--- src/rtl/apb_command_master.sv ---
// APB3/APB4 initiator: one command in flight, valid/ready command and response
// streams, PREADY timeout guard.
module apb_command_master #(
    parameter int ADDRESS_WIDTH  = 7,
    parameter int BUS_WIDTH      = 32,
    parameter int TIMEOUT_CYCLES = 16
) (
    input  logic                       i_clk,
    input  logic                       i_rst,
    input  logic                       i_cmd_valid,
    output logic                       o_cmd_ready,
    input  logic                       i_cmd_write,
    input  logic [ADDRESS_WIDTH-1:0]   i_cmd_address,
    input  logic [BUS_WIDTH-1:0]       i_cmd_write_data,
    input  logic [BUS_WIDTH/8-1:0]     i_cmd_strobe,
    output logic                       o_resp_valid,
    input  logic                       i_resp_ready,
    output logic [BUS_WIDTH-1:0]       o_resp_read_data,
    output logic                       o_resp_error,
    output logic                       o_resp_timeout,
    output logic                       o_psel,
    output logic                       o_penable,
    output logic                       o_pwrite,
    output logic [ADDRESS_WIDTH-1:0]   o_paddr,
    output logic [2:0]                 o_pprot,
    output logic [BUS_WIDTH-1:0]       o_pwdata,
    output logic [BUS_WIDTH/8-1:0]     o_pstrb,
    input  logic                       i_pready,
    input  logic                       i_pslverr,
    input  logic [BUS_WIDTH-1:0]       i_prdata
);
    localparam int SW = BUS_WIDTH / 8;
    localparam int CW = (TIMEOUT_CYCLES > 0) ? $clog2(TIMEOUT_CYCLES + 1) : 1;
    localparam logic [CW-1:0] T_LIM = CW'(TIMEOUT_CYCLES);

    typedef enum logic [1:0] {IDLE, SETUP, ACCESS, RESPONSE} state_t;

    state_t                   state_q, state_d;
    logic                     write_q, write_d;
    logic [ADDRESS_WIDTH-1:0] addr_q, addr_d;
    logic [BUS_WIDTH-1:0]     wdata_q, wdata_d;
    logic [SW-1:0]            strb_q, strb_d;
    logic [BUS_WIDTH-1:0]     rdata_q, rdata_d;
    logic                     err_q, err_d;
    logic                     tmo_q, tmo_d;
    logic [CW-1:0]            cnt_q, cnt_d;
    logic [CW-1:0]            cnt_inc;

    assign cnt_inc = cnt_q + CW'(1);

    always_comb begin
        state_d = state_q;
        write_d = write_q;
        addr_d  = addr_q;
        wdata_d = wdata_q;
        strb_d  = strb_q;
        rdata_d = rdata_q;
        err_d   = err_q;
        tmo_d   = tmo_q;
        cnt_d   = cnt_q;
        case (state_q)
            IDLE: begin
                if (i_cmd_valid) begin
                    write_d = i_cmd_write;
                    addr_d  = i_cmd_address;
                    wdata_d = i_cmd_write_data;
                    // Reads never present byte enables on the bus.
                    strb_d  = i_cmd_write ? i_cmd_strobe : '0;
                    cnt_d   = '0;
                    state_d = SETUP;
                end
            end
            SETUP: state_d = ACCESS;
            ACCESS: begin
                if (i_pready) begin
                    rdata_d = write_q ? '0 : i_prdata;
                    err_d   = i_pslverr;
                    tmo_d   = 1'b0;
                    state_d = RESPONSE;
                end else if (TIMEOUT_CYCLES != 0) begin
                    if (cnt_inc == T_LIM) begin
                        rdata_d = '0;
                        err_d   = 1'b1;
                        tmo_d   = 1'b1;
                        state_d = RESPONSE;
                    end else begin
                        cnt_d = cnt_inc;
                    end
                end
            end
            RESPONSE: begin
                if (i_resp_ready) state_d = IDLE;
            end
            default: state_d = IDLE;
        endcase
    end

    always_ff @(posedge i_clk or posedge i_rst) begin
        if (i_rst) begin
            state_q <= IDLE;
            write_q <= 1'b0;
            addr_q  <= '0;
            wdata_q <= '0;
            strb_q  <= '0;
            rdata_q <= '0;
            err_q   <= 1'b0;
            tmo_q   <= 1'b0;
            cnt_q   <= '0;
        end else begin
            state_q <= state_d;
            write_q <= write_d;
            addr_q  <= addr_d;
            wdata_q <= wdata_d;
            strb_q  <= strb_d;
            rdata_q <= rdata_d;
            err_q   <= err_d;
            tmo_q   <= tmo_d;
            cnt_q   <= cnt_d;
        end
    end

    assign o_cmd_ready      = (state_q == IDLE);
    assign o_psel           = (state_q == SETUP) || (state_q == ACCESS);
    assign o_penable        = (state_q == ACCESS);
    assign o_resp_valid     = (state_q == RESPONSE);
    assign o_pwrite         = write_q;
    assign o_paddr          = addr_q;
    assign o_pwdata         = wdata_q;
    assign o_pstrb          = strb_q;
    assign o_pprot          = 3'b000;
    assign o_resp_read_data = rdata_q;
    assign o_resp_error     = err_q;
    assign o_resp_timeout   = tmo_q;
endmodule

--- config.mk ---
export PLATFORM = ihp-sg13g2
export DESIGN_NAME = apb_command_master
export DESIGN_NICKNAME = d
export VERILOG_FILES = /design/src/rtl/apb_command_master.sv
export SDC_FILE = /design/constraint.sdc
export NUM_CORES = 1
export LEC_CHECK = 0
export BUFFER_PORTS_ARGS = -buffer_cell sg13g2_buf_2
export CORE_AREA = 18 18 140 143
export CTS_CLUSTER_DIAMETER = 150
export DETAILED_ROUTE_END_ITERATION = 10
export DIE_AREA = 0 0 158 161
export GPL_TIMING_DRIVEN = 0
export PLACE_DENSITY = 0.79
export REMOVE_ABC_BUFFERS = 1
export SETUP_SLACK_MARGIN = 0.05
export SYNTH_ARGS = -nofsm -noshare
export SYNTH_HDL_FRONTEND = slang
export SYNTH_SLANG_ARGS = --single-unit
export TNS_END_PERCENT = 1
--- constraint.sdc ---
create_clock -name i_clk -period 1.8 [get_ports i_clk]
set_input_delay 0.27 -clock i_clk [delete_from_list [all_inputs] [get_ports i_clk]]
set_output_delay 0.27 -clock i_clk [all_outputs]
set_load 0.1 [all_outputs]
==> results of run 1 <==
-- power groups by stage --
stage               logic [W]  registers [W]  clock network (W)
finish                0.00474        0.00409            0.00117
global route          0.00491        0.00417            0.00129
CTS                   0.00478        0.00410            0.00120
detailed placement    0.00479        0.00411                  0
global placement      0.00473        0.00410                  0
floorplan             0.00101        0.00687                  0
-- routing by layer --
metal	track usage [%]	up-vias	part of all wire [%]
Metal5	0	-	0
Metal4	0	0	0.57
Metal3	12.0	18	46
Metal2	17.7	1143	54
Metal1	-	1387	-
-- metrics by stage --
stage | power, W | setup TNS (ns) | setup slack [ns] | util, % | hold WS (ns)
2_1_floorplan | 0.00788 | -71.95 | -0.931 | - | 0.264
4_1_cts | 0.0101 | 0 | 0.341 | 56.6 | 0.0710
5_1_grt | 0.0104 | 0 | 0.248 | 56.6 | 0.0544
6_report | 0.0100 | 0 | 0.361 | 56.6 | 0.0889
3_5_place_dp | 0.00889 | 0 | 0.406 | 53.5 | 0.279
3_3_place_gp | 0.00884 | -83.14 | -0.685 | 51.8 | 0.272
-- logic make-up after synthesis --
family,synth area share [%]
buf+inv,4.60
mux,11.7
xor+xnor,0.227
compound gates,8.84
other cells,0.114
flops,65.2
simple gates,9.35
-- worst paths after layout --
path                               from                    to  slack, ns  depth (start not counted)
max reg2reg                  state_q[0]          o_pwdata[19]       0.41                          6
min in group asynchronous         i_rst          o_pwdata[21]       0.43                          4
max in group asynchronous         i_rst  o_resp_read_data[19]       1.04                          5
min reg2reg                  o_pstrb[1]            o_pstrb[1]       0.29                          2
max                          state_q[1]             o_penable       0.36                          3
min                        i_resp_ready            state_q[1]       0.09                          2
-- critical path, stage by stage (launching register included) --
cell	delay, ns
dfrbpq_1	0.25
nor2b_1	0.15
buf_1	0.18
buf_2	0.26
-- cell usage after synthesis (3+ instances only) --
cell type / instances / area share [%]
buf_8: 7 / 2.6
dfrbpq_1: 85 / 65
mux2_1: 41 / 12
and2_1: 36 / 5.1
nand2_1: 13 / 1.5
nor2b_1: 4 / 0.57
a21o_1: 32 / 6.4
a21oi_1: 6 / 0.85
buf_4: 3 / 0.68
buf_1: 3 / 0.34
inv_1: 5 / 0.43
buf_2: 4 / 0.57
o21ai_1: 9 / 1.3
nor2_1: 3 / 0.34
nand3_1: 3 / 0.43
nor3_1: 3 / 0.43
-- sequential cells by signal, indices dropped and copies added (netlist names) --
signal	flops
o_pwrite	1
o_resp_read_data	32
state_q	2
o_pwdata	32
o_pstrb	4
o_resp_error	1
cnt_q	5
o_resp_timeout	1
o_paddr	7
-- area by class of cell --
class	count	area share (%)
Clock buffer	17	4.71
Clock inverter	11	0.720
Inverter	5	0.327
Multi-Input combinational cell	159	23.1
Sequential cell	85	50.1
Tie cell	3	0.262
Timing Repair Buffer	198	20.8
==> run summary, run 1 <==
startpoint types - flip-flop
Residual DRC - 0
Storage cell area - 4160 sq um
Seq/Total Area, Yosys - 65.2%
Synth Area per Inst - 23.9 sq um
TritonCTS clock tree - done
Gate Count Post-Synth - 267
Final Hold Vio Count - 0
non-filler instance count after layout - 478
CTS HTree Levels - 4
Hold-fix buffers, CTS - 0
Syn. warnings - 1
final setup skew - 0.00340 ns
row count - 32
failing checks - max-fanout violations
Combinational Power Share - 47.4%
status - finished, violations left
fillers - 794
total of max-cap violations - 0
vias - 2,548
GP Congestion - 0.561
Placement Cell Area - 7870 sq um
sequential power share - 40.9%
Required @ worst endpoint - 1.53 ns
final WL - 13,900 microns
Buffers on Ports - 163
Net Switching - 0.00445 W
RSZ-0062 raised after global routing - no
DRT iter0 DRCs - 145
Seq cells post-synth - 85
WP data arrival - 1.17 ns
drt via density - 5.33
Tcrit/Tclk final - 79.9%
buffer count from post-CTS setup fixing - 0
clock sinks - 85
LEAKAGE - 455 nW
Pre-antenna DRT Iters - 4
Critical Path Sink Type - primary output
clock latency on the worst-skew pair - 0.33 ns
Pins Over Slew Limit - 0
power per cell area - 1200 nW/um^2
core area - 14,700 sq um
area of the multi-input gates - 1920 sq um
commonest non-fill, non-tap cell in the layout - buf_2
maximum clock frequency - 695 MHz
max-fanout violation count - 1
Metal4 wire length - 79 microns
clock network power share - 11.7%
Top Ports - 167
grt ovf - 0
Area Growth Syn to Fin - 30.3%
Worst-Margin Slew - 0.237 ns
DIE AREA - 25,400 sq um
initial antenna violation count - 0
Pint - 0.00554 W
chip width - 158 microns
Reg clk slew, reported paths - 0.03 ns
Final #Nets - 551
switching share of power - 44.5%
n_taps - 0
Final setup viols - 0
Synth Cell Area - 6380 sq um
commonest non-fill, non-tap cells in the layout - buf_2 (163), dfrbpq_1 (85), mux2_1 (41)
Setup CP Type - reg2out
first-pass GRT wire length - 20,400 microns
root buffer cell - buf_4
Metal3 wire len - 6340 microns
crit path max fanout - 8
Metal2 WL - 7440 microns
Worst slew margin - 90.6%
height of the die - 161 microns
ys flop type - dfrbpq_1
number of gates resized after cts - 0
Worst Hold Class - in2reg
hpwl dp - 11,300 microns
Worst VDD drop - 0.0108 V
antenna cell count - 0
largest net degree at the start of global routing - 17
Starting Density - 43.5%
total track usage - 7.28%
vias in the first global route - 2,821
clock buffer depth - 2
placed instance count - 450
cell area after layout - 8320 sq um
share of cells above drive strength 1 - 38.1%
CTS buffer count - 17
Unique masters post-synth - 23
DRT antenna net count - 0
min Tclk post-route - 1.44 ns
WL per Instance - 29.0 microns
Power figures use the tool's default switching activity.
==> inputs of run 2 (changes only) <==
clock period = 1.22 ns   (was 1.8 ns; I/O delays follow)
==> run summary, run 2 (synthesized netlist as in run 1, its figures left out) <==
row count - 32
maximum clock frequency - 881 MHz
Worst VDD drop - 0.0159 V
switching share of power - 44.3%
RSZ-0062 raised after global routing - yes
commonest non-fill, non-tap cells in the layout - buf_2 (170), dfrbpq_1 (83), mux2_1 (41)
Top Ports - 167
vias - 2,613
CTS buffer count - 17
Worst slew margin - 90.6%
clock latency on the worst-skew pair - 0.33 ns
status - finished, violations left
Worst Hold Class - in2reg
Final Hold Vio Count - 0
Combinational Power Share - 47.8%
antenna cell count - 0
total of max-cap violations - 0
non-filler instance count after layout - 488
total track usage - 7.33%
Worst Slack Setup Final - 0.0847 ns
Required @ worst endpoint - 1.04 ns
DIE AREA - 25,400 sq um
max-fanout violation count - 1
final WL - 14,200 microns
final setup skew - 0.00304 ns
crit path max fanout - 8
WP data arrival - 0.95 ns
Starting Density - 43.5%
clock sinks - 85
share of cells above drive strength 1 - 41.0%
DRT iter0 DRCs - 127
CTS HTree Levels - 4
core area - 14,700 sq um
drt via density - 5.35
grt ovf - 0
Final #Nets - 561
height of the die - 161 microns
largest net degree at the start of global routing - 17
first-pass GRT wire length - 20,500 microns
power per cell area - 1750 nW/um^2
Buffers on Ports - 163
Pint - 0.00829 W
root buffer cell - buf_4
startpoint types - flip-flop
Residual DRC - 0
Worst-Margin Slew - 0.236 ns
clock network power share - 11.6%
min Tclk post-route - 1.14 ns
DRT antenna net count - 0
GP Congestion - 0.561
Setup CP Type - reg2out
sequential power share - 40.6%
n_taps - 0
WL per Instance - 29.0 microns
Net Switching - 0.00660 W
Critical Path Sink Type - primary output
initial antenna violation count - 0
placed instance count - 450
hpwl dp - 11,300 microns
Area Growth Syn to Fin - 33.4%
Tcrit/Tclk final - 93.1%
chip width - 158 microns
commonest non-fill, non-tap cell in the layout - buf_2
failing checks - max-fanout violations
worst slack, placed - -0.174 ns
Final setup viols - 0
TritonCTS clock tree - done
final setup TNS - 0 ns
Reg clk slew, reported paths - 0.03 ns
vias in the first global route - 2,827
fillers - 779
Pre-antenna DRT Iters - 5
LEAKAGE - 447 nW
clock buffer depth - 2
Pins Over Slew Limit - 0
[run 2: cell count changes in the layout (fill, tap and decap cells not counted), sizes merged]
cell         delta
buf             +5
dlygate4sd3     +5
[run 2: cell type report]
cell class	instances	area [sq um]	area share, %
Sequential cell	85	4170	48.9
Timing Repair Buffer	208	1920	22.5
Clock inverter	11	59.9	0.703
Tie cell	3	21.8	0.256
Multi-Input combinational cell	159	1930	22.7
Inverter	5	27.2	0.320
Clock buffer	17	392	4.60
[run 2: path summary, 6_finish.rpt]
check | slack, ns | cells past startpoint | to | from
max | 0.08 | 3 | o_penable | state_q[1]
min | 0.03 | 3 | o_pstrb[0] | i_cmd_strobe[0]
max reg2reg | 0.10 | 6 | o_resp_read_data[7] | cnt_q[1]
min reg2reg | 0.29 | 2 | o_pstrb[1] | o_pstrb[1]
max in group asynchronous | 0.56 | 5 | o_resp_read_data[19] | i_rst
min in group asynchronous | 0.34 | 4 | o_pwdata[21] | i_rst
[run 2: timing repair]
item / 4_1_cts / 5_1_grt
hold buffers: 1 / 4
endpoints found under the hold margin: 1 / 4
endpoints found under the setup margin: 66 / 64
resized for setup: 19 / 6
pin swaps: 1 / 2
setup buffers: 1 / 4
[run 2: per-stage QoR]
step | hold slack [ns] | util [%] | cell area (sq um) | total power [W]
2_1_floorplan | 0.255 | - | 6130 | 0.0116
6_report | 0.0289 | 58.0 | 8510 | 0.0149
4_1_cts | 0.00933 | 57.2 | 8400 | 0.0150
3_3_place_gp | 0.272 | 51.8 | 7610 | 0.0130
3_5_place_dp | 0.279 | 53.5 | 7870 | 0.0131
5_1_grt | 0.00200 | 58.0 | 8510 | 0.0154
[run 2: power groups by stage]
stage / Clock (W) / Sequential, W / Combinational (W)
after detailed placement: 0 / 0.00606 / 0.00706
after CTS: 0.00177 / 0.00606 / 0.00713
after global routing: 0.00190 / 0.00616 / 0.00739
after global placement: 0 / 0.00605 / 0.00698
after floorplan: 0 / 0.0101 / 0.00149
final: 0.00173 / 0.00605 / 0.00712
[run 2: metal layers]
metal | wire (microns) | up-vias | track usage, %
Metal1 | - | 1406 | -
Metal2 | 7520 | 1162 | 17.9
Metal3 | 6330 | 43 | 12.0
Metal4 | 271 | 2 | 0
Metal5 | 25 | - | 0
[run 2: worst max-delay path: stages (launching register included)]
cell and delay [ns]:
dfrbpq_2 0.23, nor2b_2 0.14, buf_4 0.13, buf_8 0.11
==> inputs of run 3 (changes only) <==
CORE_AREA = 18 18 159 127   (was 18 18 140 143)
DIE_AREA = 0 0 177 145   (was 0 0 158 161)
==> run summary, run 3 (synthesized netlist as in run 1, its figures left out) <==
worst slack, placed - -0.417 ns
LEAKAGE - 461 nW
largest net degree at the start of global routing - 17
Metal4 usage in global routing - 0%
DRT antenna net count - 0
worst hold stages - 2
total of max-cap violations - 0
clock latency on the worst-skew pair - 0.30 ns
DIE AREA - 25,700 sq um
hpwl dp - 11,800 microns
grt Metal2 use - 17.2%
Area Growth Syn to Fin - 38.0%
maximum clock frequency - 905 MHz
crit path max fanout - 8
Setup CP Type - reg2reg
Final setup viols - 0
power per cell area - 1830 nW/um^2
Finished Core Util - 59.2%
Required @ worst endpoint - 1.39 ns
first-pass GRT wire length - 22,300 microns
Final #Nets - 554
clock sinks - 85
CTS HTree Levels - 4
Tcrit/Tclk final - 90.5%
DRT iter0 DRCs - 122
Hold-fix buffers, CTS - 0
worst reg2reg endpoint - o_pwdata[9]
Pre-antenna DRT Iters - 4
Final Hold Vio Count - 0
row count - 28
Top Ports - 167
failing checks - max-fanout violations
Reg clk slew, reported paths - 0.03 ns
clock buffer depth - 2
min Tclk post-route - 1.10 ns
core area - 14,900 sq um
total track usage - 7.84%
worst r2r path cells - 7
drt via density - 5.62
GRT busiest layer - Metal2
initial antenna violation count - 0
root buffer cell - buf_8
non-filler instance count after layout - 481
Worst Slack Setup Final - 0.116 ns
Worst-Margin Slew - 0.240 ns
hold path start - i_resp_ready
antenna cell count - 0
TritonCTS clock tree - done
max-fanout violation count - 1
Worst VDD drop - 0.0108 V
Worst Hold Class - in2reg
RR Startpoint - state_q[1]
grt ovf - 0
startpoint types - flip-flop
height of the die - 145 microns
chip width - 177 microns
commonest non-fill, non-tap cells in the layout - buf_2 (170), dfrbpq_1 (83), mux2_1 (41)
Pins Over Slew Limit - 0
status - finished, violations left
share of cells above drive strength 1 - 42.0%
final setup skew - 0.00788 ns
vias in the first global route - 3,042
WP data arrival - 1.28 ns
Starting Density - 42.9%
placed instance count - 449
n_taps - 0
vias - 2,701
Metal3 Usage GRT - 14.4%
Buffers on Ports - 163
Worst slew margin - 90.4%
cell area after layout - 8810 sq um
Residual DRC - 0
CTS buffer count - 17
Critical Path Sink Type - flip-flop
Placement Cell Area - 7860 sq um
reg2reg setup slack - 0.12 ns
commonest non-fill, non-tap cell in the layout - buf_2
final WL - 14,900 microns
GP Congestion - 0.602
RSZ-0062 raised after global routing - yes
WL per Instance - 31.0 microns
hold endpoint - state_q[1]
## run 3: worst max-delay path by stage
stage / startpoint / endpoint / depth (start not counted)
2_1_floorplan: state_q[1] / o_paddr[0] / 3
3_3_place_gp: i_rst / o_resp_timeout / 2
3_5_place_dp: state_q[1] / o_pwdata[29] / 7
4_1_cts: state_q[1] / o_pwdata[29] / 7
5_1_grt: state_q[1] / o_resp_read_data[27] / 6
6_report: state_q[1] / o_pwdata[9] / 7
## run 3: area by class of cell
type | count | area (sq um)
multi-input cells | 159 | 1930
tie cells | 3 | 21.8
clock buffers | 17 | 749
clock inverters | 11 | 59.9
flip-flops and latches | 85 | 4170
fillers | 725 | 6070
inverters | 5 | 27.2
repair buffers | 201 | 1860
## run 3: metal layers
metal / wire (microns) / vias up / part of all wire (%)
Metal3: 7860 / 32 / 53
Metal1: - / 1395 / -
Metal2: 6890 / 1274 / 46
Metal5: 0 / - / 0
Metal4: 177 / 0 / 1.2
## run 3: per-stage QoR
stage / hold slack (ns) / power, W / TNS [ns]
floorplan: 0.255 / 0.0116 / -162.06
global placement: 0.272 / 0.0131 / -174.59
detailed placement: 0.280 / 0.0132 / -11.42
CTS: 0.0281 / 0.0162 / 0
global route: 0.0191 / 0.0167 / 0
finish: 0.0364 / 0.0162 / 0
## run 3: power breakdown
group	switching (W)	total [W]	internal (W)
Combinational	0.00548	0.00718	0.00170
Sequential	0.000482	0.00608	0.00560
Clock	0.000900	0.00289	0.00199
Total	0.00686	0.0162	0.00929
## run 3: critical path: stages (launching register included)
cell and delay, ns:
dfrbpq_2 0.23, nor2_2 0.06, nand2_1 0.05, buf_4 0.12, buf_8 0.09, buf_2 0.11, buf_4 0.15, mux2_1 0.18
## run 3: timing repair
item / CTS / global route
gates resized for setup: 19 / 13
endpoints found under the setup margin: 63 / 60
setup buffers: 2 / 2
pin swaps: 1 / 2
hold endpoints to repair: 0 / 0
